The PDK used here is ASAP7 with modified .lib files: the timing, capacitance and power values were changed, while the .lef, .gds and wire RC files are unchanged. All results below are for the modified .lib, and differ from what the original PDK gives.

## src/rtl/hack_spi_pkg.sv

```systemverilog
// ---------------------------------------------------------------------------
// hack_spi_pkg
// Shared definitions for the 23LC1024 SPI SRAM master:
//   - SPI opcodes (sequential-mode read / write)
//   - controller state encoding
//   - frame length and a helper that assembles the 48-bit command frame
// ---------------------------------------------------------------------------
package hack_spi_pkg;

    localparam int FRAME_BITS = 48;

    localparam logic [7:0] SPI_READ  = 8'h03;
    localparam logic [7:0] SPI_WRITE = 8'h02;

    typedef enum logic [1:0] {
        ST_IDLE  = 2'd0,
        ST_START = 2'd1,
        ST_SHIFT = 2'd2,
        ST_STOP  = 2'd3
    } state_t;

    // Frame layout, MSB first: opcode[47:40], byte address[39:16], data[15:0].
    // Reads carry zeros in the data slot so SI stays low while the RAM talks.
    function automatic logic [FRAME_BITS-1:0] build_frame(
        input logic        write,
        input logic [23:0] byte_addr,
        input logic [15:0] wdata
    );
        logic [7:0]  op_v;
        logic [15:0] data_v;
        if (write) begin
            op_v   = SPI_WRITE;
            data_v = wdata;
        end else begin
            op_v   = SPI_READ;
            data_v = 16'h0000;
        end
        build_frame = {op_v, byte_addr, data_v};
    endfunction

endpackage

```

## src/rtl/spi_shift_48.sv

```systemverilog
// ---------------------------------------------------------------------------
// spi_shift_48
// Parallel-load 48-bit transmit shifter plus 16-bit receive shifter.
// Ports:
//   clk, reset     : clock, asynchronous active-high reset
//   load           : load load_frame into the TX shifter
//   load_frame     : 48-bit frame, bit 47 goes out first
//   shift_tx       : advance TX by one bit (shift left, zero fill)
//   sample_rx      : shift rx_in into the RX register LSB
//   rx_in          : serial data from the RAM
//   tx_bit         : current TX bit (register output, drives SI directly)
//   rx_word        : last 16 sampled bits, first sampled bit in MSB
// ---------------------------------------------------------------------------
module spi_shift_48
    import hack_spi_pkg::*;
(
    input  logic                  clk,
    input  logic                  reset,
    input  logic                  load,
    input  logic [FRAME_BITS-1:0] load_frame,
    input  logic                  shift_tx,
    input  logic                  sample_rx,
    input  logic                  rx_in,
    output logic                  tx_bit,
    output logic [15:0]           rx_word
);

    logic [FRAME_BITS-1:0] tx_r;
    logic [15:0]           rx_r;

    // TX shifter: zero fill means the register is empty (SI low) once all
    // 48 bits have been shifted out.
    always_ff @(posedge clk or posedge reset) begin
        if (reset) begin
            tx_r <= {FRAME_BITS{1'b0}};
        end else if (load) begin
            tx_r <= load_frame;
        end else if (shift_tx) begin
            tx_r <= {tx_r[FRAME_BITS-2:0], 1'b0};
        end else begin
            tx_r <= tx_r;
        end
    end

    // RX shifter: samples every bit of the frame; only the last 16 survive,
    // which are exactly the data bits of a read.
    always_ff @(posedge clk or posedge reset) begin
        if (reset) begin
            rx_r <= 16'h0000;
        end else if (sample_rx) begin
            rx_r <= {rx_r[14:0], rx_in};
        end else begin
            rx_r <= rx_r;
        end
    end

    assign tx_bit  = tx_r[FRAME_BITS-1];
    assign rx_word = rx_r;

endmodule

```

## src/rtl/spi_ram_master.sv

```systemverilog
// ---------------------------------------------------------------------------
// spi_ram_master
// Single-word (16-bit) read/write master for a 23LC1024 SPI SRAM in
// single-SPI sequential mode, SPI mode 0, SCK = clk/2.
// Ports:
//   clk, reset           : clock, asynchronous active-high reset
//   req_valid/req_ready  : request handshake, accepted when both high
//   req_write            : 1 = write, 0 = read
//   req_addr             : word address (byte address = {req_addr, 0})
//   req_wdata            : write data
//   rsp_valid            : one-cycle completion pulse
//   rsp_rdata            : last read word
//   sram_cs_n/sck/si/so  : SPI pins (SIO0 = si, SIO1 = so)
//   sram_hold_n          : tied high
// Timing: accept edge -> START(1) -> SHIFT(96) -> STOP(1) -> IDLE,
// so rsp_valid is high in the 98th cycle and accesses repeat every 99.
// ---------------------------------------------------------------------------
module spi_ram_master
    import hack_spi_pkg::*;
#(
    parameter int ADDR_WIDTH     = 16,
    parameter int RAM_DATA_WIDTH = 16
) (
    input  logic                      clk,
    input  logic                      reset,
    input  logic                      req_valid,
    output logic                      req_ready,
    input  logic                      req_write,
    input  logic [ADDR_WIDTH-1:0]     req_addr,
    input  logic [RAM_DATA_WIDTH-1:0] req_wdata,
    output logic                      rsp_valid,
    output logic [RAM_DATA_WIDTH-1:0] rsp_rdata,
    output logic                      sram_cs_n,
    output logic                      sram_sck,
    output logic                      sram_si,
    input  logic                      sram_so,
    output logic                      sram_hold_n
);

    state_t                    state_r;
    logic [5:0]                bit_cnt_r;
    logic                      phase_r;
    logic                      write_r;
    logic                      req_ready_r;
    logic                      rsp_valid_r;
    logic [RAM_DATA_WIDTH-1:0] rsp_rdata_r;
    logic                      cs_n_r;
    logic                      sck_r;

    logic                      accept_s;
    logic                      shift_tx_s;
    logic                      sample_rx_s;
    logic [23:0]               byte_addr_s;
    logic [FRAME_BITS-1:0]     frame_s;
    logic                      tx_bit_s;
    logic [15:0]               rx_word_s;

    // Byte address is the word address shifted left once, zero-extended.
    always_comb begin
        byte_addr_s                 = 24'h000000;
        byte_addr_s[ADDR_WIDTH:0]   = {req_addr, 1'b0};
    end

    assign frame_s = build_frame(req_write, byte_addr_s, req_wdata);

    // Handshake and shifter strobes. SI changes only on the edge that drops
    // SCK (leaving phase 1); SO is sampled on the edge that raises SCK.
    always_comb begin
        accept_s    = req_valid && req_ready_r && (state_r == ST_IDLE);
        shift_tx_s  = (state_r == ST_SHIFT) && phase_r;
        sample_rx_s = (state_r == ST_SHIFT) && !phase_r;
    end

    spi_shift_48 u_shift (
        .clk        (clk),
        .reset      (reset),
        .load       (accept_s),
        .load_frame (frame_s),
        .shift_tx   (shift_tx_s),
        .sample_rx  (sample_rx_s),
        .rx_in      (sram_so),
        .tx_bit     (tx_bit_s),
        .rx_word    (rx_word_s)
    );

    // Frame sequencer; all SPI pins and response signals are flops that are
    // set on the edge entering the state they belong to.
    always_ff @(posedge clk or posedge reset) begin
        if (reset) begin
            state_r     <= ST_IDLE;
            bit_cnt_r   <= 6'd0;
            phase_r     <= 1'b0;
            write_r     <= 1'b0;
            req_ready_r <= 1'b1;
            rsp_valid_r <= 1'b0;
            rsp_rdata_r <= {RAM_DATA_WIDTH{1'b0}};
            cs_n_r      <= 1'b1;
            sck_r       <= 1'b0;
        end else begin
            case (state_r)
                ST_IDLE: begin
                    rsp_valid_r <= 1'b0;
                    sck_r       <= 1'b0;
                    phase_r     <= 1'b0;
                    if (accept_s) begin
                        state_r     <= ST_START;
                        write_r     <= req_write;
                        req_ready_r <= 1'b0;
                        cs_n_r      <= 1'b0;
                    end else begin
                        req_ready_r <= 1'b1;
                        cs_n_r      <= 1'b1;
                    end
                end
                ST_START: begin
                    state_r   <= ST_SHIFT;
                    phase_r   <= 1'b0;
                    bit_cnt_r <= 6'd47;
                    sck_r     <= 1'b0;
                end
                ST_SHIFT: begin
                    if (!phase_r) begin
                        phase_r <= 1'b1;
                        sck_r   <= 1'b1;
                    end else begin
                        phase_r <= 1'b0;
                        sck_r   <= 1'b0;
                        if (bit_cnt_r == 6'd0) begin
                            // Last SCK high phase done: rx_word_s now holds
                            // all 16 data bits (sampled on the rising edge).
                            state_r     <= ST_STOP;
                            cs_n_r      <= 1'b1;
                            rsp_valid_r <= 1'b1;
                            if (!write_r) begin
                                rsp_rdata_r <= rx_word_s;
                            end else begin
                                rsp_rdata_r <= rsp_rdata_r;
                            end
                        end else begin
                            bit_cnt_r <= bit_cnt_r - 6'd1;
                        end
                    end
                end
                ST_STOP: begin
                    state_r     <= ST_IDLE;
                    rsp_valid_r <= 1'b0;
                    req_ready_r <= 1'b1;
                    cs_n_r      <= 1'b1;
                    sck_r       <= 1'b0;
                end
                default: begin
                    state_r     <= ST_IDLE;
                    rsp_valid_r <= 1'b0;
                    req_ready_r <= 1'b1;
                    cs_n_r      <= 1'b1;
                    sck_r       <= 1'b0;
                    phase_r     <= 1'b0;
                end
            endcase
        end
    end

    assign req_ready   = req_ready_r;
    assign rsp_valid   = rsp_valid_r;
    assign rsp_rdata   = rsp_rdata_r;
    assign sram_cs_n   = cs_n_r;
    assign sram_sck    = sck_r;
    assign sram_si     = tx_bit_s;
    assign sram_hold_n = 1'b1;

endmodule
```

## config.mk

```make
export PLATFORM = asap7
export DESIGN_NAME = spi_ram_master
export DESIGN_NICKNAME = d
export VERILOG_FILES = /design/src/rtl/hack_spi_pkg.sv /design/src/rtl/spi_shift_48.sv /design/src/rtl/spi_ram_master.sv
export SDC_FILE = /design/constraint.sdc
export NUM_CORES = 1
export LEC_CHECK = 0
export BC_NLDM_LIB_FILES = /design/modified/asap7sc7p5t_AO_RVT_FF_nldm_211120.lib /design/modified/asap7sc7p5t_INVBUF_RVT_FF_nldm_220122.lib /design/modified/asap7sc7p5t_OA_RVT_FF_nldm_211120.lib /design/modified/asap7sc7p5t_SIMPLE_RVT_FF_nldm_211120.lib /design/modified/asap7sc7p5t_SEQ_RVT_FF_nldm_220123.lib
export BUFFER_PORTS_ARGS = -buffer_cell BUFx4_ASAP7_75t_R
export CORE_MARGIN = 1
export CORE_UTILIZATION = 55
export CORNER = BC
export CTS_CLUSTER_SIZE = 16
export DETAILED_ROUTE_END_ITERATION = 6
export GPL_TIMING_DRIVEN = 0
export PLACE_DENSITY_LB_ADDON = 0.3
export SYNTH_ARGS = -nofsm -noshare
export SYNTH_HDL_FRONTEND = slang
export SYNTH_SLANG_ARGS = --single-unit
```

## constraint.sdc

```tcl
# times in ps, capacitances in fF
create_clock -name clk -period 180 [get_ports clk]
set_input_delay 36 -clock clk [delete_from_list [all_inputs] [get_ports clk]]
set_output_delay 36 -clock clk [all_outputs]
set_load 2 [all_outputs]
```

## asap7_excerpts/config.mk

```make
# Some lines of asap7/config.mk
# The design's config.mk overrides what is set with ?=.
export DONT_USE_CELLS          = *x1p*_ASAP7* *xp*_ASAP7*
export DONT_USE_CELLS          += SDF* ICG*
export PLACE_DENSITY ?= 0.60
export MIN_ROUTING_LAYER       ?= M2
export MIN_CLK_ROUTING_LAYER   ?= M4
export MAX_ROUTING_LAYER       ?= M7
```

## asap7_excerpts/tech.lef

```lef
# Some lines of asap7/lef/asap7_tech_1x_201209.lef
LAYER M1
  TYPE ROUTING ;
  DIRECTION VERTICAL ;
  PITCH 0.036 ;
  WIDTH 0.018 ;
END M1
LAYER M2
  TYPE ROUTING ;
  DIRECTION HORIZONTAL ;
  WIDTH 0.018 ;
  PITCH 0.045 0.036 ;
END M2
LAYER M3
  TYPE ROUTING ;
  DIRECTION VERTICAL ;
  PITCH 0.036 ;
  WIDTH 0.018 ;
END M3
LAYER M4
  TYPE ROUTING ;
  DIRECTION HORIZONTAL ;
  PITCH 0.048 ;
  WIDTH 0.024 ;
END M4
LAYER M5
  TYPE ROUTING ;
  DIRECTION VERTICAL ;
  PITCH 0.048 ;
  WIDTH 0.024 ;
END M5
LAYER M6
  TYPE ROUTING ;
  DIRECTION HORIZONTAL ;
  PITCH 0.064 ;
  WIDTH 0.032 ;
END M6
LAYER M7
  TYPE ROUTING ;
  DIRECTION VERTICAL ;
  PITCH 0.064 ;
  WIDTH 0.032 ;
  TYPE ROUTING ;
  DIRECTION VERTICAL ;
END M7
# Some lines of asap7/lef/asap7sc7p5t_28_R_1x_220121a.lef
SITE asap7sc7p5t
  CLASS CORE ;
  SIZE 0.054 BY 0.270 ;
END asap7sc7p5t
```

## asap7_excerpts/setRC.tcl

```tcl
# Some lines of asap7/setRC.tcl
# kohm/um and fF/um, for estimates until the routed wires are extracted.
set_layer_rc -layer M2 -resistance 4.62311E-02 -capacitance 1.84542E-01
set_layer_rc -layer M3 -resistance 3.63251E-02 -capacitance 1.53955E-01
set_layer_rc -layer M4 -resistance 2.03083E-02 -capacitance 1.89434E-01
set_layer_rc -layer M5 -resistance 1.93005E-02 -capacitance 1.71593E-01
set_layer_rc -layer M6 -resistance 1.18619E-02 -capacitance 1.76146E-01
set_layer_rc -layer M7 -resistance 1.25311E-02 -capacitance 1.47030E-01
set_wire_rc -signal -resistance 3.23151E-02 -capacitance 1.73323E-01
set_wire_rc -clock -resistance 5.13971E-02 -capacitance 1.44549E-01
```

## asap7_excerpts/modified/cells.lib

```liberty
/* modified .lib (not the original values) */
/* Excerpt of the modified library that the flow read. Cells: for some kinds of gate, the type with
   the most total area after synthesis (run 1). It also covers part of the worst setup path after
   synthesis (run 1). Some of that path's arcs have their delay table, with only the index points
   near the path's slews and loads. Further tables are examples, with their first few index points
   only. All files have the units and conditions of the first. Other cells, attributes and tables
   are omitted. */
/* /design/modified/asap7sc7p5t_AO_RVT_FF_nldm_211120.lib (modified) */
library (asap7sc7p5t_AO_RVT_FF_nldm_211120) {
  delay_model : table_lookup;
  capacitive_load_unit (1,ff);
  leakage_power_unit : "1pW";
  time_unit : "1ps";
  voltage_unit : "1V";
  nom_voltage : 0.77;
  lu_table_template (delay_template_7x7_x1) {
    variable_1 : input_net_transition;
    variable_2 : total_output_net_capacitance;
  }
  power_lut_template (power_template_7x7_x1) {
    variable_1 : input_transition_time;
    variable_2 : total_output_net_capacitance;
  }
  cell (AOI21x1_ASAP7_75t_R) {
    area : 0.11664;
    leakage_power () {
      value : 71.9054;
    }
    pin (Y) {
      direction : output;
      function : "(!A1 * !B) + (!A2 * !B)";
      max_capacitance : 23.04;
      timing () {
        related_pin : "A1";
        timing_sense : negative_unate;
        timing_type : combinational;
        cell_rise (delay_template_7x7_x1) {
          index_1 ("5, 10, 20");
          index_2 ("0.36, 0.72");
          values ( \
            "4.95356, 5.81363", \
            "5.73393, 6.69007", \
            "6.80161, 7.90255" \
          );
        }
      }
      internal_power () {
        related_pin : "B";
        when : "(!A1 * !A2)";
        rise_power (power_template_7x7_x1) {
          index_1 ("5, 10, 20");
          index_2 ("0.36, 0.72");
          values ( \
            "0.360528, 0.365836", \
            "0.354461, 0.357406", \
            "0.359173, 0.360226" \
          );
        }
      }
    }
    pin (A1) {
      direction : input;
      capacitance : 1.27698;
    }
    pin (A2) {
      direction : input;
      capacitance : 1.12246;
    }
    pin (B) {
      direction : input;
      capacitance : 1.27887;
    }
  }
}
/* /design/modified/asap7sc7p5t_INVBUF_RVT_FF_nldm_220122.lib (modified) */
library (asap7sc7p5t_INVBUF_RVT_FF_nldm_211120) {
  lu_table_template (delay_template_7x7_x1) {
    variable_1 : input_net_transition;
    variable_2 : total_output_net_capacitance;
  }
  cell (BUFx2_ASAP7_75t_R) {
    area : 0.0729;
    leakage_power () {
      value : 82.6297;
    }
    pin (Y) {
      direction : output;
      function : "A";
      max_capacitance : 92.16;
    }
    pin (A) {
      direction : input;
      capacitance : 0.525108;
    }
  }
  cell (BUFx3_ASAP7_75t_R) {
    area : 0.08748;
    pin (Y) {
      direction : output;
      function : "A";
      max_capacitance : 92.16;
      timing () {
        related_pin : "A";
        timing_sense : positive_unate;
        timing_type : combinational;
        cell_rise (delay_template_7x7_x1) {
          index_1 ("5, 10, 20");
          index_2 ("2.88, 5.76, 11.52");
          values ( \
            "8.89137, 10.8329, 14.3937", \
            "9.90099, 11.8351, 15.3909", \
            "11.7217, 13.6642, 17.1912" \
          );
        }
      }
    }
    pin (A) {
      direction : input;
      capacitance : 0.631097;
    }
  }
  cell (INVx1_ASAP7_75t_R) {
    area : 0.04374;
    leakage_power () {
      value : 21.2005;
    }
    pin (Y) {
      direction : output;
      function : "!A";
      max_capacitance : 46.08;
      timing () {
        related_pin : "A";
        timing_sense : negative_unate;
        timing_type : combinational;
        cell_rise (delay_template_7x7_x1) {
          index_1 ("10, 20");
          index_2 ("2.88, 5.76, 11.52");
          values ( \
            "9.8188, 15.7465, 27.5102", \
            "12.538, 18.4688, 30.1951" \
          );
        }
      }
    }
    pin (A) {
      direction : input;
      capacitance : 0.60167;
    }
  }
}
/* /design/modified/asap7sc7p5t_OA_RVT_FF_nldm_211120.lib (modified) */
library (asap7sc7p5t_OA_RVT_FF_nldm_211120) {
  lu_table_template (delay_template_7x7_x1) {
    variable_1 : input_net_transition;
    variable_2 : total_output_net_capacitance;
  }
  power_lut_template (power_template_7x7_x1) {
    variable_1 : input_transition_time;
    variable_2 : total_output_net_capacitance;
  }
  cell (OA211x2_ASAP7_75t_R) {
    area : 0.11664;
    leakage_power () {
      value : 81.3038;
    }
    pin (Y) {
      direction : output;
      function : "(A1 * B * C) + (A2 * B * C)";
      max_capacitance : 92.16;
      timing () {
        related_pin : "A2";
        timing_sense : positive_unate;
        timing_type : combinational;
        cell_rise (delay_template_7x7_x1) {
          index_1 ("10, 20, 40");
          index_2 ("1.44, 2.88");
          values ( \
            "19.1073, 21.825", \
            "21.798, 24.4974", \
            "25.7563, 28.5237" \
          );
        }
      }
      internal_power () {
        related_pin : "C";
        when : "(!A1 * A2 * B)";
        rise_power (power_template_7x7_x1) {
          index_1 ("5, 10, 20");
          index_2 ("1.44, 2.88");
          values ( \
            "0.420856, 0.431858", \
            "0.416953, 0.427582", \
            "0.412109, 0.421089" \
          );
        }
      }
    }
    pin (A1) {
      direction : input;
      capacitance : 0.416698;
    }
    pin (A2) {
      direction : input;
      capacitance : 0.439223;
    }
    pin (B) {
      direction : input;
      capacitance : 0.336503;
    }
    pin (C) {
      direction : input;
      capacitance : 0.344391;
    }
  }
}
/* /design/modified/asap7sc7p5t_SIMPLE_RVT_FF_nldm_211120.lib (modified) */
library (asap7sc7p5t_SIMPLE_RVT_FF_nldm_250407) {
  lu_table_template (delay_template_7x7) {
    variable_1 : input_net_transition;
    variable_2 : total_output_net_capacitance;
  }
  cell (AND3x1_ASAP7_75t_R) {
    area : 0.08748;
    cell_leakage_power : 70.9305;
    leakage_power () {
      value : 70.9305;
    }
    pin (Y) {
      direction : output;
      function : "(A * B * C)";
      max_capacitance : 46.08;
      timing () {
        related_pin : "C";
        timing_sense : positive_unate;
        timing_type : combinational;
        cell_rise (delay_template_7x7) {
          index_1 ("20, 40");
          index_2 ("0.72, 1.44, 2.88, 5.76");
          values ( \
            "16.3422, 18.586, 22.4273, 29.3128", \
            "17.8275, 20.134, 24.0405, 31.0324" \
          );
        }
      }
    }
    pin (A) {
      direction : input;
      capacitance : 0.535724;
    }
    pin (B) {
      direction : input;
      capacitance : 0.502207;
    }
    pin (C) {
      direction : input;
      capacitance : 0.529242;
    }
  }
  cell (NAND2x1_ASAP7_75t_R) {
    area : 0.08748;
    cell_leakage_power : 62.0694;
    leakage_power () {
      value : 62.0694;
    }
    pin (Y) {
      direction : output;
      function : "(!A) + (!B)";
      max_capacitance : 46.08;
      timing () {
        related_pin : "A";
        timing_sense : negative_unate;
        timing_type : combinational;
        cell_rise (delay_template_7x7) {
          index_1 ("5, 10");
          index_2 ("0.72, 1.44");
          values ( \
            "6.20395, 7.80576", \
            "7.51518, 9.12656" \
          );
        }
      }
    }
    pin (A) {
      direction : input;
      capacitance : 0.938713;
    }
    pin (B) {
      direction : input;
      capacitance : 0.940078;
    }
  }
  cell (NOR2x1_ASAP7_75t_R) {
    area : 0.08748;
    cell_leakage_power : 25.2301;
    leakage_power () {
      value : 25.2301;
    }
    pin (Y) {
      direction : output;
      function : "(!A * !B)";
      max_capacitance : 46.08;
      timing () {
        related_pin : "A";
        timing_sense : negative_unate;
        timing_type : combinational;
        cell_rise (delay_template_7x7) {
          index_1 ("5, 10, 20");
          index_2 ("0.72, 1.44");
          values ( \
            "5.28561, 6.75721", \
            "6.23502, 7.75359", \
            "7.45817, 9.26872" \
          );
        }
      }
    }
    pin (A) {
      direction : input;
      capacitance : 0.893341;
    }
    pin (B) {
      direction : input;
      capacitance : 0.905436;
    }
  }
  cell (OR4x1_ASAP7_75t_R) {
    area : 0.10206;
    cell_leakage_power : 41.657;
    leakage_power () {
      value : 41.657;
    }
    pin (Y) {
      direction : output;
      function : "(A) + (B) + (C) + (D)";
      max_capacitance : 46.08;
      timing () {
        related_pin : "A";
        timing_sense : positive_unate;
        timing_type : combinational;
        cell_rise (delay_template_7x7) {
          index_1 ("5, 10");
          index_2 ("0.72, 1.44");
          values ( \
            "7.55183, 9.11107", \
            "8.63085, 10.192" \
          );
        }
      }
    }
    pin (A) {
      direction : input;
      capacitance : 0.663499;
    }
    pin (B) {
      direction : input;
      capacitance : 0.619781;
    }
    pin (C) {
      direction : input;
      capacitance : 0.618457;
    }
    pin (D) {
      direction : input;
      capacitance : 0.636747;
    }
  }
  cell (TIEHIx1_ASAP7_75t_R) {
    area : 0.04374;
    cell_leakage_power : 0.838901;
    leakage_power () {
      value : 0.838901;
    }
    pin (H) {
      direction : output;
      function : "1";
    }
  }
  cell (XNOR2x2_ASAP7_75t_R) {
    area : 0.16038;
    cell_leakage_power : 77.1825;
    leakage_power () {
      value : 77.1825;
    }
    pin (Y) {
      direction : output;
      function : "(A * B) + (!A * !B)";
      max_capacitance : 92.16;
      timing () {
        related_pin : "A";
        timing_sense : non_unate;
        timing_type : combinational;
        cell_rise (delay_template_7x7) {
          index_1 ("5, 10, 20");
          index_2 ("1.44, 2.88, 5.76");
          values ( \
            "20.1132, 22.3126, 26.2613", \
            "21.234, 23.4386, 27.3833", \
            "23.1955, 25.3973, 29.3522" \
          );
        }
      }
    }
    pin (A) {
      direction : input;
      capacitance : 0.735923;
    }
    pin (B) {
      direction : input;
      capacitance : 0.689751;
    }
  }
}
/* /design/modified/asap7sc7p5t_SEQ_RVT_FF_nldm_220123.lib (modified) */
library (asap7sc7p5t_SEQ_RVT_FF_nldm_220123) {
  lu_table_template (delay_template_7x7) {
    variable_1 : input_net_transition;
    variable_2 : total_output_net_capacitance;
  }
  power_lut_template (passive_power_template_7x1) {
    variable_1 : input_transition_time;
  }
  cell (DFFASRHQNx1_ASAP7_75t_R) {
    area : 0.37908;
    leakage_power () {
      value : 102.962;
    }
    pin (QN) {
      direction : output;
      function : "IQN";
      max_capacitance : 46.08;
      timing () {
        related_pin : "CLK";
        timing_sense : non_unate;
        timing_type : rising_edge;
        cell_fall (delay_template_7x7) {
          index_1 ("5, 10");
          index_2 ("1.44, 2.88, 5.76");
          values ( \
            "28.7129, 33.1972, 40.0368", \
            "29.8043, 34.2891, 41.1267" \
          );
        }
      }
    }
    pin (CLK) {
      direction : input;
      capacitance : 0.357238;
      internal_power () {
        when : "(!D * !RESETN * !SETN * !QN)";
        rise_power (passive_power_template_7x1) {
          index_1 ("5, 10");
          values ( \
            "0.565305, 0.557125" \
          );
        }
      }
    }
    pin (D) {
      direction : input;
      capacitance : 0.442635;
    }
    pin (RESETN) {
      direction : input;
      capacitance : 0.570065;
    }
    pin (SETN) {
      direction : input;
      capacitance : 0.826767;
    }
    ff (IQN,IQNN) {
      clear : "!SETN";
      clocked_on : "CLK";
      next_state : "!D";
      preset : "!RESETN";
    }
  }
}
```

The following results are with the modified .lib, not the original.
# After elaboration in Yosys (flattened, before gate mapping)
# Cells that the tools add are included.
# op_classes
mul	0
eq_ne	7
n_reduce_logical	22
add_sub_neg	1
muxes	20
n_bitwise	1
div	0
shifts	0
magnitude_cmp	0
# op_table
cell	count
$mux W48	2
$mux W16	1
$mux W6	2
$pmux W6 S2	1
$reduce_and A3 Y1	4
$reduce_bool A2 Y1	5
$pmux W1 S2	4
$pmux W2 S4	1
$logic_not A6 Y1	1
$mux W2	3
$ne A2 B2 Y1 const B	3
$sub A6 B1 Y6 const B	1
$mux W1	5
$eq A2 B2 Y1 const B	2
$logic_and A1 B1 Y1	4
$reduce_and A4 Y1	1
$reduce_or A2 Y1	2
$pmux W1 S3	1
$reduce_bool A3 Y1	1
$reduce_or A3 Y1	1
$eq A2 B1 Y1 const B	1
$logic_not A2 Y1	1
$ne A2 B1 Y1 const B	1
$reduce_and A2 Y1	1
2 further kinds	2
# totals
inputBits	37
latchBits	0
word_cells	62
ff_bits	94
rom_bits	0
memories	0
ram_bits	0

# Logic depth before layout (Yosys ltp)
# Gate-level depths: netlist (run 1).
# logic_depth
word_depth	4
mapped_depth	7

# Hierarchy
# Synthesis (run 1) repeated with hierarchy kept, for this count alone.
# unflattened
hier_cells	495
area_unflattened_um2	69.794
# modules_own_cells
module	area_per_inst_um2	cells_per_inst	instances	seq_area_each_um2
spi_shift_48	46.612	330	1	24.261
spi_ram_master	23.182	165	1	11.372

# Least setup slack after synthesis (run 1)
# No wires, ideal clock.
# synth_path
kind	register -> register
start	reg phase_r
end	reg u_shift.tx_r[38]
period_less_slack_ps	132.7
path_slack_ps	47.3
setup_ps	10.2
stages_incl_launch_ff	7
required_time_ps	169.8
path_buffers	3
arrival_time_ps	122.5
path_cell_list	DFFASRHQNx1 -> INVx1 -> AND3x1 -> BUFx3 -> BUFx3 -> OA211x2 -> BUFx2
# synth_via
elab_chain_len	2
# synth_rtl
item	line	rtl
from (decl)	spi_ram_master.sv:42	logic phase_r;
from (signal assigned)	spi_ram_master.sv:92	phase_r <= 1'b0;
from (signal assigned)	spi_ram_master.sv:104	phase_r <= 1'b0;
from (signal assigned)	spi_ram_master.sv:117	phase_r <= 1'b0;
$logic_and A1 B1 Y1	spi_ram_master.sv:70	shift_tx_s = (state_r == ST_SHIFT) && phase_r;
$reduce_bool A2 Y1 (no line)	--	
to (signal assigned)	spi_shift_48.sv:37	tx_r <= load_frame;
to (signal assigned)	spi_shift_48.sv:39	tx_r <= {tx_r[FRAME_BITS-2:0], 1'b0};
to (signal assigned)	spi_shift_48.sv:41	tx_r <= tx_r;
to (decl)	spi_shift_48.sv:28	logic [FRAME_BITS-1:0] tx_r;
# No other way between the ends.
# A chain may end at the register's enable or synchronous reset.

# Worst setup path after layout (run 1)
# layout_path
start	reg phase_r
end	reg u_shift.tx_r[42]
# Same word-level chain as after synthesis.

# Cells and area after synthesis (run 1), for the excerpt's cell types
# synth_cells_by_type
cell_type	count	area_um2
DFFASRHQNx1	94	35.634
AOI21x1	40	4.666
OA211x2	28	3.266
OR4x1	30	3.062
AND3x1	34	2.974
BUFx2	39	2.843
INVx1	55	2.406
NAND2x1	22	1.925
BUFx3	8	0.700
NOR2x1	3	0.262
XNOR2x2	1	0.160
TIEHIx1	1	0.044
other types (20)	101	10.527
total	456	68.468

# Cell delays on the worst setup path before layout (run 1)
# No wires, ideal clock.
# synth_path_start
kind	register -> register
launch_clock_arrival_ps	0.0
# synth_arcs
cell_type	pins	edge_in_out	input_transition_ps	load_fF	cell_delay_ps	out_arrival_ps
DFFASRHQNx1	CLK -> QN	rise -> fall	0.0	2.83	31.9	31.9
INVx1	A -> Y	fall -> rise	18.9	5.40	17.4	49.4
AND3x1	C -> Y	rise -> rise	27.2	1.68	19.8	69.2
BUFx3	A -> Y	rise -> rise	12.8	8.77	14.2	83.4
BUFx3	A -> Y	rise -> rise	13.8	7.13	13.4	96.7
OA211x2	A2 -> Y	rise -> rise	11.7	0.53	17.8	114.6
BUFx2	A -> Y	rise -> rise	7.1	0.44	8.0	122.5
# synth_path_end
arrival_time_ps	122.5
required_time_ps	169.8
path_slack_ps	47.3

The following results are with the modified .lib, not the original.
==> results of run 1 <==
## synthesized netlist by cell type, drive strengths merged
cell       number  area [µm²]
OR3             4       0.350
OAI21          15        1.75
TIEHI           1      0.0437
AO221           1       0.146
XNOR2           1       0.160
AO31            1       0.233
AND4            6       0.612
OAI22           4       0.583
AND3           35        3.18
BUF            49        3.83
DFFASRHQN      94        35.6
OA211          28        3.27
INV            58        2.62
OA21            3       0.306
AOI211          1       0.175
NAND2          23        2.07
OA221           1       0.233
AOI21          40        4.67
NOR2            4       0.408
OR4            31        3.18
AO21           35        3.15
AO32            1       0.117
AND2           20        1.75
## area by class of cell
| type | instances | area share |
|---|---|---|
| Sequential cell | 94 | 0.429 |
| Multi-Input combinational cell | 254 | 0.317 |
| Timing Repair Buffer | 59 | 0.0777 |
| Tie cell | 95 | 0.0500 |
| Buffer | 49 | 0.0462 |
| Inverter | 58 | 0.0316 |
| Tap cell | 82 | 0.0288 |
| Clock buffer | 15 | 0.0190 |
| Clock inverter | 1 | 0.000878 |
## per-stage QoR
step	setup WS, ps	total power [µW]	setup TNS (ps)
2_1_floorplan	13.5	3710	0
3_3_place_gp	-40.0	3960	-77.5
3_5_place_dp	35.6	3990	0
4_1_cts	33.8	4460	0
5_1_grt	28.2	4570	0
6_report	32.1	4450	0
## cells in the final DEF (no fill, tap or decap), types with 2 or more instances in the layout
cell | netlist | routed
AND4x1 | 6 | 6
OAI21x1 | 15 | 15
AND2x2 | 20 | 20
DFFASRHQNx1 | 94 | 94
BUFx6f | 2 | 2
OA211x2 | 28 | 28
BUFx16f | 0 | 2
BUFx5 | 0 | 3
BUFx2 | 39 | 40
OA21x2 | 3 | 3
BUFx3 | 8 | 8
AO21x1 | 29 | 29
OR4x1 | 30 | 30
OR3x1 | 4 | 4
OAI22x1 | 4 | 4
INVx2 | 2 | 2
AND3x1 | 34 | 34
BUFx4 | 0 | 66
TIEHIx1 | 1 | 95
INVx1 | 55 | 55
NAND2x1 | 22 | 22
BUFx4f | 0 | 2
AO21x2 | 6 | 6
NOR2x1 | 3 | 3
AOI21x1 | 40 | 40
## kinds of logic after synthesis
family,share of synthesized area
compound gates,0.214
simple gates,0.169
buf+inv,0.0943
flops,0.520
xor+xnor,0.00234
other cells,0.000639
## power groups by stage
stage	Combinational [µW]	Sequential, µW	Clock (µW)
3_3_place_gp	1770	2190	0
2_1_floorplan	1540	2160	0
3_5_place_dp	1800	2190	0
4_1_cts	1800	2160	496
6_report	1800	2160	490
5_1_grt	1870	2180	518
## critical path: stages (launching register included)
cell         delay, ps
DFFASRHQNx1         36
INVx1               21
AND3x1              21
BUFx3               14
BUFx3               14
OA211x2             19
BUFx2                8
## per-layer routing
| layer | vias to the layer above | routed length [µm] |
|---|---|---|
| M7 | - | 0 |
| M2 | 2551 | 416 |
| M3 | 260 | 639 |
| M5 | 0 | 46 |
| M1 | 1779 | - |
| M6 | 0 | 0 |
| M4 | 47 | 100 |
## final timing paths
path / start / to / cells after the start
max in group asynchronous: reset / sram_cs_n / 4
max: phase_r / u_shift.tx_r[42] / 6
max reg2reg: phase_r / u_shift.tx_r[42] / 6
min in group asynchronous: reset / rsp_rdata[4] / 2
min reg2reg: u_shift.tx_r[35] / u_shift.tx_r[36] / 1
min: req_addr[9] / u_shift.tx_r[26] / 2
## state kept, by name (all words and copies together), names as in the netlist
name / cells
sram_sck: 1
write_r: 1
rsp_valid: 1
u_shift.tx_r: 48
phase_r: 1
rsp_rdata: 16
req_ready: 1
bit_cnt_r: 6
state_r: 2
sram_cs_n: 1
u_shift.rx_word: 16
==> run summary, run 1 <==
Gr usage total: 0.0884
Register area: 35.6 µm²
Yosys warns: 1
GRT M2 Usage: 0.191
CTS-repair resized insts: 0
Area delta synth->final: 21.3%
HP Class: input pin to flop
Synth Cell Area: 68.5 µm²
Drt pass-1 iters: 4
DRT antenna net count: 0
Postcts setup bufs: 0
Combinational fraction of design power: 0.405
R2r setup slk: 32 ps
Die height: 13.2 µm
CTS tree: done
Fillers: 652
Clock sink count: 94
Overall die width: 13.2 µm
Vias: 4,637
DP HPWL: 906 µm
Max frequency: 6760 MHz
Port Buffers: 57
Worst relative slew slack: 0.577
Final core occ: 0.675
Skew-Pair Late Insertion Delay: 31 ps
Grt M4 use: 0.0211
Total gr overflow: 0
GRT M3 Usage: 0.187
Die Footprint: 173 µm²
Via density: 6.56
Placed cells: 691
Syn Area/Cell: 0.150 µm²
Worst-margin pin slew: 135 ps
Clock power frac: 0.110
N_diodes: 0
Worst path arrival time: 169 ps
Endpoint type of the worst setup path: flop
Power density over the cells: 53,600 mW/mm²
Cts bufs inserted: 9
Flop pwr share: 0.485
DRC errors left: 0
Design Area, Final: 83.1 µm²
First-pass GRT wire length: 2040 µm
Max-Cap Viols: 0
DR WL/cell: 1.70 µm
Crit Path Category: flop to flop
Required @ worst endpoint: 201 ps
Largest net degree at the start of global routing: 36
Setup violators final: 0
Crit-path max FO: 10
Post-synthesis sequential area ratio: 0.520
Core Region: 123 µm²
Pleak: 0.0315 µW
Clk_skew: 1.71 ps
Placed Area: 81.4 µm²
Setup crit start kind: flop
Status: completed
Rows: 41
NetSw: 1100 µW
Slew Limit Fails: 0
Synth Register Bits: 94
Period utilisation layout: 0.822
Initial core utilization: 0.556
Top Ports: 59
Clock Tree Buf Depth: 2
Max IR drop VDD: 0.0201 V
RSZ-0062 raised after global routing: false
Vias in the first global route: 4,493
H-tree levels: 3
1st-iter DRT viols: 102
Clock slew at reported path FFs: 11 ps
Switching power share of the total: 0.248
Root buf cell: BUFx4
Multi-input logic area: 26.3 µm²
Distinct cell type count of the synthesized netlist: 32
Pint: 3350 µW
Layout net count: 657
Routability cong.: 0.552
Post-CTS Hold Fix Bufs: 0
Layout cell share with drive strength beyond 1: 0.306
Final Non-Filler Cells: 707
Busiest grt layer: M2
Synth Instances: 456
Final Hold Viols: 0
Min Tclk post-route: 148 ps
Wirelength, routed: 1200 µm
Final hold slack: 18.7 ps
Note: power is estimated with default switching activity, not from simulation.
==> run 2: changes to the inputs <==
Settings changed: CORE_UTILIZATION 55 to 53.
Clock period 180 ps to 130 ps, I/O delays scaled along.
The following results are with the modified .lib, not the original.
==> run summary, run 2 (synthesis gave the netlist of run 1 again) <==
Status: completed
Routed length on M3: 675 µm (+5.6%)
Period utilisation layout: 0.991 (+0.170)
DP HPWL: 891 µm (-1.6%)
Root buf cell: BUFx4
Slowest stage cell, crit path: DFFASRHQNx1
Drt pass-1 iters: 4 (unchanged)
Commonest non-fill, non-tap cell in the layout: TIEHIx1
Port Buffers: 57 (unchanged)
M2 wire length: 456 µm (+9.6%)
Clock power frac: 0.108 (-0.002)
Cts bufs inserted: 9 (unchanged)
Max frequency: 7760 MHz (+15%)
Dpl ws: -6.54 ps (-42.1 ps)
Crit Path Category: flop to flop
Wirelength, routed: 1320 µm (+9.6%)
Final hold slack: 8.94 ps (-9.73 ps)
Register area: 35.6 µm² (unchanged)
Initial core utilization: 0.548 (-0.00798)
1st-iter DRT viols: 147 (+44%)
R2r setup slk: 1 ps (-31 ps)
Via density: 6.80 (+3.7%)
CP endpoint: u_shift.tx_r[23]
Worst r2r src: state_r[0]
Clock slew at reported path FFs: 11 ps (about the same)
N_diodes: 0 (unchanged)
Min Tclk post-route: 129 ps (-19.0 ps)
Final Non-Filler Cells: 730 (+3.3%)
Fillers: 632 (-3.1%)
Worst-margin pin slew: 185 ps (+49.2 ps)
Clk_skew: 1.95 ps (+0.240 ps)
H-tree levels: 3 (unchanged)
Setup violators final: 0 (unchanged)
Vias in the first global route: 4,486 (-0.16%)
CP startpoint: state_r[0]
WP buf/inv: 2 (-2)
Pint: 4980 µW (+49%)
Largest net degree at the start of global routing: 95 (+160%)
RSZ-0062 raised after global routing: true
Worst relative slew slack: 0.423 (-0.154)
DR WL/cell: 1.81 µm (+6.1%)
Skew-Pair Late Insertion Delay: 30 ps (about the same)
Final Hold Viols: 0 (unchanged)
Layout net count: 681 (+3.7%)
Clock sink count: 94 (unchanged)
Power density over the cells: 76,700 mW/mm² (+43%)
Post-route setup slack: 1.15 ps (-31.0 ps)
First-pass GRT wire length: 2090 µm (+2.4%)
Slew Limit Fails: 0 (unchanged)
DRC errors left: 0 (unchanged)
Pleak: 0.0352 µW (+12%)
Rows: 41 (unchanged)
Max reg flops: 48 (unchanged)
NetSw: 1620 µW (+47%)
R2R depth: 5 (-1)
Core Region: 125 µm² (+1.5%)
CP Depth: 5 (-1)
DRT antenna net count: 0 (unchanged)
Overall power: 6600 µW (+48%)
Max-Cap Viols: 0 (unchanged)
CTS tree: done
Combinational fraction of design power: 0.439 (+0.034)
Most frequent cells in the layout: TIEHIx1 (95), DFFASRHQNx1 (94), BUFx4 (66), INVx1 (53), AOI21x1 (40)
Die height: 13.4 µm (+1.6%)
Switching power share of the total: 0.246 (-0.00220)
Setup crit start kind: flop
Max IR drop VDD: 0.0299 V (+49%)
Critical path's top delay family: compound AO/OA/AOI/OAI gates
M4 routed WL: 148 µm (+48%)
Multi-input logic area: 26.6 µm² (+0.94%)
Top Ports: 59 (unchanged)
Gr usage total: 0.0892 (+0.000739)
Placed cells: 689 (-0.29%)
Required @ worst endpoint: 157 ps (-44 ps)
Endpoint type of the worst setup path: flop
Clock Tree Buf Depth: 2 (unchanged)
Vias: 4,963 (+7.0%)
Cells along the critical path: INVx2 -> OR4x2 -> BUFx6f -> OA211x2 -> AO21x2
Most flops, register: u_shift.tx_r
CP max stage delay: 36 ps (about the same)
Routability cong.: 0.569 (+3.1%)
Setup TNS: 0 ps (unchanged)
Flop pwr share: 0.452 (-0.033)
Worst path arrival time: 156 ps (-13 ps)
Die Footprint: 179 µm² (+3.2%)
Layout cell share with drive strength beyond 1: 0.340 (+0.0339)
Area delta synth->final: 25.7%
RR Endpoint: u_shift.tx_r[23]
HP Class: input pin to flop
Total gr overflow: 0 (unchanged)
Crit-path max FO: 10 (unchanged)
Overall die width: 13.4 µm (+1.6%)
==> run 2: cell count changes in the layout (fill, tap and decap cells not counted), moves of 2 or more <==
cell,delta
INVx1,-2
NAND2x1,-2
BUFx2,-11
BUFx3,+20
BUFx4f,+4
BUFx6f,+10
BUFx16f,-2
NAND2x2,+2
==> run 2: worst min-delay path by stage <==
stage,from,end,depth (start not counted)
after global routing,req_wdata[0],u_shift.tx_r[0],2
after detailed placement,u_shift.rx_word[15],u_shift.rx_word[15],1
final,req_addr[9],u_shift.tx_r[26],2
after CTS,req_addr[8],u_shift.tx_r[25],2
after floorplan,u_shift.tx_r[39],u_shift.tx_r[39],1
after global placement,rsp_valid,rsp_valid,1
==> run 2: metrics by stage <==
stage | area [µm²] | utilization
5_1_grt | 86.1 | 0.689
3_5_place_dp | 80.8 | 0.647
6_report | 86.1 | 0.689
4_1_cts | 83.8 | 0.670
3_3_place_gp | 80.8 | 0.647
2_1_floorplan | 72.6 | -
==> run 2: layout make-up <==
class | count | share of cell area
tie cells | 95 | 0.0483
flip-flops and latches | 94 | 0.414
inverters | 58 | 0.0310
clock buffers | 14 | 0.0188
multi-input cells | 254 | 0.309
well taps | 82 | 0.0278
repair buffers | 83 | 0.0967
clock inverters | 1 | 0.000847
plain buffers | 49 | 0.0540
==> run 2: worst reg2reg max path: stages (launching register included) <==
cell and delay, ps:
DFFASRHQNx1 36, INVx2 10, OR4x2 29, BUFx6f 11, OA211x2 26, AO21x2 15
==> run 2: power by group through the flow <==
stage / Combinational [µW] / Clock [µW] / Sequential, µW
after floorplan: 2130 / 0 / 2990
after detailed placement: 2490 / 0 / 3040
after global routing: 3000 / 748 / 3010
final: 2900 / 716 / 2990
after global placement: 2450 / 0 / 3030
after CTS: 2630 / 721 / 2980
==> run 2: per-layer routing <==
metal	GRT usage	vias to the layer above	share of wire
M4	0.0244	50	0.11
M7	0	-	0
M2	0.213	2713	0.35
M5	0.0288	0	0.028
M3	0.175	374	0.51
M6	0	0	0
M1	-	1826	-
==> run 2: timing repair <==
action / in CTS / in global routing
cloned: 0 / 1
gates resized for setup: 10 / 26
hold buffers: 0 / 0
pin swaps: 2 / 6
setup buffers: 9 / 16
setup endpoints to repair: 36 / 57
==> run 3: changes to the inputs <==
Settings changed: BUFFER_PORTS_ARGS -buffer_cell BUFx4_ASAP7_75t_R to default, CORE_UTILIZATION 53 to 55, DONT_BUFFER_PORTS from default to 1.
The following results are with the modified .lib, not the original.
==> run summary, run 3 (synthesis gave the netlist of run 1 again) <==
Area delta synth->final: 17.9%
Clock slew at reported path FFs: 11 ps (about the same)
Most flops, register: u_shift.tx_r
Design Area, Final: 80.7 µm² (-6.2%)
Period utilisation layout: 1.00 (+0.00901)
Crit-path max FO: 10 (unchanged)
Failing checks: negative setup slack
CP startpoint: state_r[1]
CP max stage delay: 30 ps (-6 ps)
First-pass GRT wire length: 1990 µm (-4.6%)
Drt pass-1 iters: 3 (-1)
Pleak: 0.0306 µW (-13%)
Rows: 41 (unchanged)
DRC errors left: 0 (unchanged)
Top Ports: 59 (unchanged)
Total gr overflow: 0 (unchanged)
Largest net degree at the start of global routing: 95 (unchanged)
Max frequency: 7690 MHz (-0.90%)
Slew Limit Fails: 0 (unchanged)
Worst relative slew slack: 0.343 (-0.0799)
Endpoint type of the worst setup path: flop
Most frequent cells in the layout: TIEHIx1 (95), DFFASRHQNx1 (94), INVx1 (53), BUFx2 (48), AOI21x1 (40)
Cts bufs inserted: 9 (unchanged)
Vias in the first global route: 4,332 (-3.4%)
Max IR drop VDD: 0.0286 V (-4.5%)
CP endpoint: u_shift.tx_r[18]
Layout cell share with drive strength beyond 1: 0.290 (-0.0491)
DR WL/cell: 1.77 µm (-2.0%)
RR Endpoint: u_shift.tx_r[18]
Power density over the cells: 77,100 mW/mm² (+0.52%)
Setup TNS: -0.0256 ps (-0.0256 ps)
Min Tclk post-route: 130 ps (+1.17 ps)
Vias: 4,603 (-7.3%)
Max reg flops: 48 (unchanged)
R2r setup slk: -0.03 ps (about the same)
Worst r2r src: state_r[1]
Final Hold Viols: 0 (unchanged)
Die Footprint: 173 µm² (-3.1%)
RSZ-0062 raised after global routing: true
Most frequent CP cell: BUFx6f
Status: complete, but fails checks
Fillers: 606 (-4.1%)
CTS tree: done
Initial core utilization: 0.556 (+0.00798)
Slowest stage cell, crit path: DFFASRHQNx1
Post-route setup slack: -0.0256 ps (-1.17 ps)
Overall die width: 13.2 µm (-1.6%)
Max-Cap Viols: 0 (unchanged)
Gr usage total: 0.0874 (-0.00182)
H-tree levels: 3 (unchanged)
R2R depth: 6 (+1)
Overall power: 6220 µW (-5.7%)
Via density: 6.69 (-1.6%)
Clk_skew: 2.44 ps (+0.491 ps)
N_diodes: 0 (unchanged)
Layout net count: 638 (-6.3%)
Routability cong.: 0.561 (-1.4%)
Wirelength, routed: 1220 µm (-7.7%)
DP HPWL: 858 µm (-3.7%)
Setup violators final: 1 (+1)
1st-iter DRT viols: 100 (-32%)
Clock sink count: 94 (unchanged)
Skew-Pair Late Insertion Delay: 31 ps (about the same)
Core Region: 123 µm² (-1.4%)
Worst-margin pin slew: 210 ps (+25.6 ps)
Root buf cell: BUFx4
Worst path arrival time: 157 ps (about the same)
HP Class: input pin to flop
Crit Path Category: flop to flop
Commonest non-fill, non-tap cell in the layout: TIEHIx1
Die height: 13.2 µm (-1.6%)
Setup crit start kind: flop
Port Buffers: 0 (-100%)
Clock Tree Buf Depth: 2 (unchanged)
Required @ worst endpoint: 157 ps (about the same)
Cells along the critical path: BUFx6f -> INVx5 -> OR4x2 -> BUFx6f -> OA211x2 -> AO21x2
Placed Area: 75.0 µm² (-7.2%)
DRT antenna net count: 0 (unchanged)
-- run 3: how the worst min path moves through the flow --
stage	from	end	slack (ps)	cells after the start
5_1_grt	req_write	u_shift.tx_r[15]	0.7	2
3_5_place_dp	u_shift.tx_r[39]	u_shift.tx_r[39]	27	1
6_report	req_write	u_shift.tx_r[15]	2	2
2_1_floorplan	u_shift.tx_r[39]	u_shift.tx_r[39]	26	1
4_1_cts	sram_so	u_shift.rx_word[0]	0.09	1
3_3_place_gp	u_shift.rx_word[15]	u_shift.rx_word[15]	27	1
-- run 3: layout make-up --
cell class	count	area, µm²	share of cell area
plain buffers	47	4.26	0.0527
clock buffers	16	1.56	0.0193
inverters	58	2.67	0.0331
multi-input cells	254	26.5	0.328
flip-flops and latches	94	35.6	0.441
well taps	82	2.39	0.0296
tie cells	95	4.16	0.0515
repair buffers	42	3.56	0.0441
-- run 3: per-layer routing --
layer,global-route usage,up-vias,routed length (µm)
M7,0,-,0
M5,0.0353,0,50
M6,0,0,0
M3,0.178,280,625
M2,0.191,2540,424
M4,0.0266,42,117
M1,-,1741,-
-- run 3: report_power, final --
part / internal (µW) / switching (µW) / leakage, µW
clock: 387 / 266 / 0.00109
sequential: 2710 / 270 / 0.00573
combinational: 1580 / 1010 / 0.0238
total: 4670 / 1550 / 0.0306
-- run 3: critical path: cells and delay by family, from the launching register on --
kind	cells	cell delay, ps
and+or+nand+nor	1	26
DFF	1	30
AOI/OAI and AO/OA	2	40
buffers and inverters	3	29
-- run 3: repair_timing --
item / 4_1_cts / 5_1_grt
setup buffers: 11 / 15
setup endpoints to repair: 44 / 51
pin swaps: 2 / 8
endpoints found under the hold margin: 15 / 1
hold buffers: 15 / 1
resized for setup: 15 / 10
-- run 3: metrics by stage --
| step | worst slack [ps] | util | hold WS [ps] | cells |
|---|---|---|---|---|
| after detailed placement | -7.90 | 0.609 | 27.1 | 632 |
| after global placement | -8.36 | 0.609 | 26.9 | 632 |
| after floorplan | 2.30 | - | 25.9 | 550 |
| after global routing | -1.69 | 0.656 | 0.689 | 688 |
| after CTS | 0.497 | 0.643 | 0.0860 | 674 |
| final | -0.0256 | 0.656 | 2.25 | 688 |
